--- config.mk ---
export PLATFORM = asap7
export DESIGN_NAME = bar_frame_scheduler
export DESIGN_NICKNAME = d
export VERILOG_FILES = /design/src/rtl/bar_pkg.sv /design/src/rtl/bar_level_decay.sv /design/src/rtl/bar_frame_scheduler.sv
export SDC_FILE = /design/constraint.sdc
export NUM_CORES = 1
export LEC_CHECK = 0
export BUFFER_PORTS_ARGS = -buffer_cell BUFx2_ASAP7_75t_R
export CELL_PAD_IN_SITES_DETAIL_PLACEMENT = 1
export CELL_PAD_IN_SITES_GLOBAL_PLACEMENT = 2
export CORE_MARGIN = 2
export CORE_UTILIZATION = 45
export CORNER = BC
export DETAILED_ROUTE_END_ITERATION = 16
export MAX_ROUTING_LAYER = M5
export PLACE_DENSITY = 0.85
export REMOVE_ABC_BUFFERS = 1
export SETUP_SLACK_MARGIN = 30.0
export SLEW_MARGIN = 25
export SYNTH_ARGS = -nofsm -noshare
export SYNTH_HDL_FRONTEND = slang
export SYNTH_SLANG_ARGS = --single-unit
--- constraint.sdc ---
# times in ps, capacitances in fF
create_clock -name clk -period 4080 [get_ports clk]
set_input_delay 0 -clock clk [delete_from_list [all_inputs] [get_ports clk]]
set_output_delay 0 -clock clk [all_outputs]
set_load 2 [all_outputs]
--- src/rtl/bar_pkg.sv ---
// Shared defaults, FSM state encoding and level-to-mask helper for the bar frame scheduler.
package bar_pkg;

    localparam int unsigned NUM_BARS_DEF = 16;
    localparam int unsigned BAR_W_DEF    = 18;
    localparam int unsigned MAG_W_DEF    = 12;

    // Level carries the 5-bit quantised magnitude plus headroom for the clamp value.
    localparam int unsigned LVL_W  = 6;
    localparam int unsigned MASK_W = 32;

    typedef enum logic [1:0] {
        FILL = 2'd0,
        PEND = 2'd1,
        SWAP = 2'd2
    } state_e;

    // Thermometer mask with the low 'level' bits set; bit 0 is the bottom segment.
    function automatic logic [MASK_W-1:0] level_to_mask(input logic [LVL_W-1:0] level);
        return (MASK_W'(1) << level) - MASK_W'(1);
    endfunction

endpackage

--- src/rtl/bar_level_decay.sv ---
// One bar's peak-hold step: rise instantly, fall by one segment per frame swap.
// Compiled only when BAR_PEAK_HOLD_EN is defined.
`ifdef BAR_PEAK_HOLD_EN
module bar_level_decay
    import bar_pkg::*;
#(
    parameter int unsigned BAR_W = BAR_W_DEF
) (
    input  logic [BAR_W-1:0] new_mask,
    input  logic [BAR_W-1:0] cur_mask,
    output logic [BAR_W-1:0] next_mask_c
);

    // Thermometer masks order the same way as their levels, and one level below a
    // higher current level can never drop under the new level.
    assign next_mask_c = (new_mask >= cur_mask) ? new_mask : (cur_mask >> 1);

endmodule
`endif

--- src/rtl/bar_frame_scheduler.sv ---
// Collects one frame of magnitudes into a shadow buffer and swaps it onto the bar
// outputs on a vsync falling edge. Optional peak-hold decay: BAR_PEAK_HOLD_EN.
module bar_frame_scheduler
    import bar_pkg::*;
#(
    parameter int unsigned NUM_BARS = NUM_BARS_DEF,
    parameter int unsigned BAR_W    = BAR_W_DEF,
    parameter int unsigned MAG_W    = MAG_W_DEF
) (
    input  logic                      clk,
    input  logic                      rst,
    input  logic                      mag_valid,
    output logic                      mag_ready,
    input  logic [MAG_W-1:0]          mag_data,
    input  logic                      mag_last,
    input  logic                      vsync,
    output logic [NUM_BARS*BAR_W-1:0] bars,
    output logic                      frame_done,
    output logic                      frame_err
);

    localparam int unsigned IDX_W     = (NUM_BARS > 1) ? $clog2(NUM_BARS) : 1;
    localparam int unsigned LVL_SHIFT = MAG_W - 5;
    localparam int unsigned LAST_IDX  = NUM_BARS - 1;

    typedef logic [NUM_BARS-1:0][BAR_W-1:0] bar_arr_t;

    state_e           state_q, state_d;
    logic [IDX_W-1:0] idx_q, idx_d;
    bar_arr_t         shadow_q, shadow_d;
    bar_arr_t         bars_q, bars_d;
    bar_arr_t         swap_val;
    logic             mag_ready_q, mag_ready_d;
    logic             frame_done_q, frame_done_d;
    logic             frame_err_q, frame_err_d;
    logic             vsync_q, vsync_d;

    logic             xfer;
    logic             vsync_fall;
    logic             at_last_idx;
    logic [LVL_W-1:0] lvl_raw;
    logic [LVL_W-1:0] level;
    logic [BAR_W-1:0] mask;

    assign xfer        = mag_valid && mag_ready_q && (state_q == FILL);
    assign vsync_fall  = vsync_q && !vsync;
    assign at_last_idx = (idx_q == IDX_W'(LAST_IDX));

    // Quantise to 32 steps, then clamp to the number of physical segments.
    assign lvl_raw = LVL_W'(mag_data >> LVL_SHIFT);
    assign level   = (lvl_raw > LVL_W'(BAR_W)) ? LVL_W'(BAR_W) : lvl_raw;
    assign mask    = BAR_W'(level_to_mask(level));

`ifdef BAR_PEAK_HOLD_EN
    for (genvar g = 0; g < NUM_BARS; g++) begin : g_decay
        bar_level_decay #(
            .BAR_W (BAR_W)
        ) u_decay (
            .new_mask    (shadow_q[g]),
            .cur_mask    (bars_q[g]),
            .next_mask_c (swap_val[g])
        );
    end
`else
    assign swap_val = shadow_q;
`endif

    always_comb begin
        state_d     = state_q;
        idx_d       = idx_q;
        shadow_d    = shadow_q;
        bars_d      = bars_q;
        frame_err_d = frame_err_q;
        vsync_d     = vsync;

        case (state_q)
            FILL: begin
                if (xfer) begin
                    // A short frame blanks every bar above the last one delivered.
                    for (int i = 0; i < int'(NUM_BARS); i++) begin
                        if (mag_last && (i > int'(idx_q))) begin
                            shadow_d[i] = '0;
                        end
                    end
                    shadow_d[idx_q] = mask;
                    if (at_last_idx && !mag_last) begin
                        frame_err_d = 1'b1;
                    end
                    if (at_last_idx || mag_last) begin
                        state_d = PEND;
                        idx_d   = '0;
                    end else begin
                        idx_d = idx_q + IDX_W'(1);
                    end
                end
            end
            PEND: begin
                if (vsync_fall) begin
                    state_d = SWAP;
                end
            end
            SWAP: begin
                bars_d  = swap_val;
                state_d = FILL;
            end
            default: begin
                state_d = FILL;
            end
        endcase

        mag_ready_d  = (state_d == FILL);
        frame_done_d = (state_d == SWAP);
    end

    always_ff @(posedge clk or posedge rst) begin
        if (rst) begin
            state_q      <= FILL;
            idx_q        <= '0;
            shadow_q     <= '0;
            bars_q       <= '0;
            mag_ready_q  <= 1'b0;
            frame_done_q <= 1'b0;
            frame_err_q  <= 1'b0;
            vsync_q      <= 1'b1;
        end else begin
            state_q      <= state_d;
            idx_q        <= idx_d;
            shadow_q     <= shadow_d;
            bars_q       <= bars_d;
            mag_ready_q  <= mag_ready_d;
            frame_done_q <= frame_done_d;
            frame_err_q  <= frame_err_d;
            vsync_q      <= vsync_d;
        end
    end

    assign mag_ready  = mag_ready_q;
    assign frame_done = frame_done_q;
    assign frame_err  = frame_err_q;
    assign bars       = bars_q;

endmodule

==> qor.yml <==
rsz0062_at_grt: "no"
finalSetupViolations: 0
dpl.hpwl_um: 5860
clkTransAtPathRegs_ps: 16
antenna_left: 0
worstSetupPathType: "flop to flop"
place_congestion: 0.601
worst_slack_ps: 3621
cts_tree: "done"
dieWidth_um: 32.3
first_iter_violations: 705
final_nets: 2952
diodes: 0
synth-seq-cells: 585
reg2reg_depth: 6
end_kind: "flop"
dr_total_vias: 23200
required_ps: 4141
io_pins: 308
dieArea_um2: 1050
synth.distinct_cells: 28
netlist_instances: 2099
crit_path_max_fanout: 119
wl_m4_um: 916
ys_top_cells_by_area: "DFFASRHQNx1 61%, OAI22x1 10%, OA21x2 8.7%"
core_um2: 793
grt_pass1_wl_um: 13000
grtUsageTotal_pct: 12.9
hold_buffers: 54
ys_seq_area_share_pct: 61.4
vias_per_cell: 7.21
power_density_nw_per_um2: 1920
wl_per_cell_um: 2.75
root_buffer: "BUFx8"
cap_violations: 0
synth-simple-area-share_pct: 9.81
vdd_drop_max_mv: 0.672
cts_buffer_depth: 3
multiInputGateArea_um2: 110
period_minus_slack_ps: 459
synthAdderAreaFrac_pct: 0
synth_compound_area_share_pct: 20.6
clock_skew_ps: 8.42
synth.avg_cell_area_um2: 0.172
startpoint_type: "flop"
hold_class: "input pin to asynchronous set/reset pin"
postCtsResizedCells: 0
die_h_um: 32.3
cts_setup_buffers: 0
clock_latency_ps: 79
violations: "max-slew violations"
rows: 104
tightest_slew_ps: 342
start_util_pct: 45.5
synth_xor_area_share_pct: 0
reg2reg_from: "frame_done$_DFF_PP0_"
arrival_ps: 520
fillers: 5081
synth_comb_area_leader: "compound AO/OA/AOI/OAI gates"
place_worst_setup_slack_ps: 3661
grt-ovfl-total: 0
clkSinkCount: 585
fin_crit_sh_pct: 11.3
numCtsBuffers: 30
hold_violations: 0
drtPass1Iterations: 4
drive_gt1_share_pct: 26.4
yosysTopAreaCell: "DFFASRHQNx1"
syn_area_um2: 361
outcome: "finished with violations"
grt_max_degree: 133
drcViolationCount: 0
h-tree-depth: 1
ys_warn_count: 1
syn2layout_area_growth_pct: 17.3
r2r_end: "bars[34]$_DFFE_PP0P_"
p_leak_nw: 183
synth_top_area_share_pct: 61.4
drt-total-wl_um: 8840
slew_viol_final: 28
fmax_ghz: 2.18
register_area_um2: 222
r2r_slack_ps: 3621
routedLengthm2_um: 3310
fin_tns_setup_ps: 0
portBuffers: 300
grt_pass1_vias: 21100
relSlewSlack_pct: -6.79
wl_m3_um: 4380
## metal layers
| layer | share of wire, % | vias to the layer above | global-route usage, % |
|---|---|---|---|
| M5 | 2.7 | 0 | 1.55 |
| M6 | 0 | 0 | - |
| M1 | - | 7897 | - |
| M3 | 50 | 1279 | 20.4 |
| M4 | 10 | 231 | 2.88 |
| M2 | 37 | 13800 | 23.4 |
| M7 | 0 | - | - |
## power breakdown
part | leakage (nW) | switching [mW] | internal [mW] | total, mW
registers | 65.7 | 0.0401 | 0.304 | 0.344
clock network | 12.2 | 0.0785 | 0.0793 | 0.158
logic | 105 | 0.164 | 0.146 | 0.310
## layout make-up
class	instances	area share [%]
Tie cell	585	6.04
Sequential cell	585	52.4
Clock buffer	39	2.59
Tap cell	261	1.80
Timing Repair Buffer	381	7.31
Inverter	333	3.46
Multi-Input combinational cell	1019	25.9
Clock inverter	17	0.479
## cell families (layout without fill, tap and decap cells)
kind of cell	after synthesis	after routing
compound gates	618	618
buf+inv	494	770
flops	585	585
other cells	1	585
simple gates	401	401
## synth_stat cells
library cell  number
AO32x1            15
BUFx6f            15
INVx2              1
OAI22x1          253
NOR2x1            15
OR3x2              1
OA211x2            6
AO21x1            20
NAND2x1          297
BUFx4f            10
DFFASRHQNx1      585
AND4x1             7
TIEHIx1            1
OR5x1              3
OAI21x1            7
INVx1            331
BUFx3             36
AND3x1             6
NOR3x1             1
INVx4              1
OR2x2             12
OR4x1              4
OR3x1             40
BUFx2             94
OA21x2           308
BUFx12f            6
AOI21x1            9
AND2x2            15
## critical path: stages, from the launching register on
cell and delay, ps:
DFFASRHQNx1 97, INVx4 19, AND2x6 40, BUFx6f 37, BUFx6f 61, NAND2x1 30
OA21x2 20
## metrics by stage
stage	instance area (um^2)	utilization (%)	hold WS, ps	instances	power [mW]
5_1_grt	423	53.4	2.16	3220	0.839
4_1_cts	422	53.2	2.02	3216	0.817
3_5_place_dp	405	51.1	3.72	3106	0.659
3_3_place_gp	403	50.8	3.27	3093	0.653
2_1_floorplan	372	-	-9.97	2522	0.617
6_report	423	53.4	4.09	3220	0.812
## registers in the layout, indices dropped and copies added (netlist names)
| name | flops |
|---|---|
| frame_done | 1 |
| state_q | 1 |
| frame_err | 1 |
| shadow_q | 288 |
| mag_ready | 1 |
| idx_q | 4 |
| vsync_q | 1 |
| bars | 288 |
## worst max path at each step
stage	start	to
6_report	frame_done$_DFF_PP0_	bars[34]$_DFFE_PP0P_
5_1_grt	frame_done$_DFF_PP0_	bars[142]$_DFFE_PP0P_
4_1_cts	frame_done$_DFF_PP0_	bars[108]$_DFFE_PP0P_
3_5_place_dp	frame_done$_DFF_PP0_	bars[108]$_DFFE_PP0P_
3_3_place_gp	frame_done$_DFF_PP0_	bars[121]$_DFFE_PP0P_
2_1_floorplan	rst	vsync_q$_DFF_PP1_
## cell usage in the layout (no fill, tap or decap), types with 9 or more instances in the layout
| master | instances |
|---|---|
| TIEHIx1 | 585 |
| AOI21x1 | 9 |
| OR3x1 | 40 |
| OAI22x1 | 253 |
| NOR2x1 | 15 |
| AND2x2 | 14 |
| AO21x1 | 20 |
| BUFx6f | 10 |
| OA21x2 | 308 |
| AO32x1 | 15 |
| INVx1 | 330 |
| BUFx16f | 32 |
| BUFx2 | 355 |
| DFFASRHQNx1 | 585 |
| OR2x2 | 12 |
| NAND2x1 | 297 |
| BUFx10 | 11 |
No activity file was read; power rests on OpenSTA's default activity.
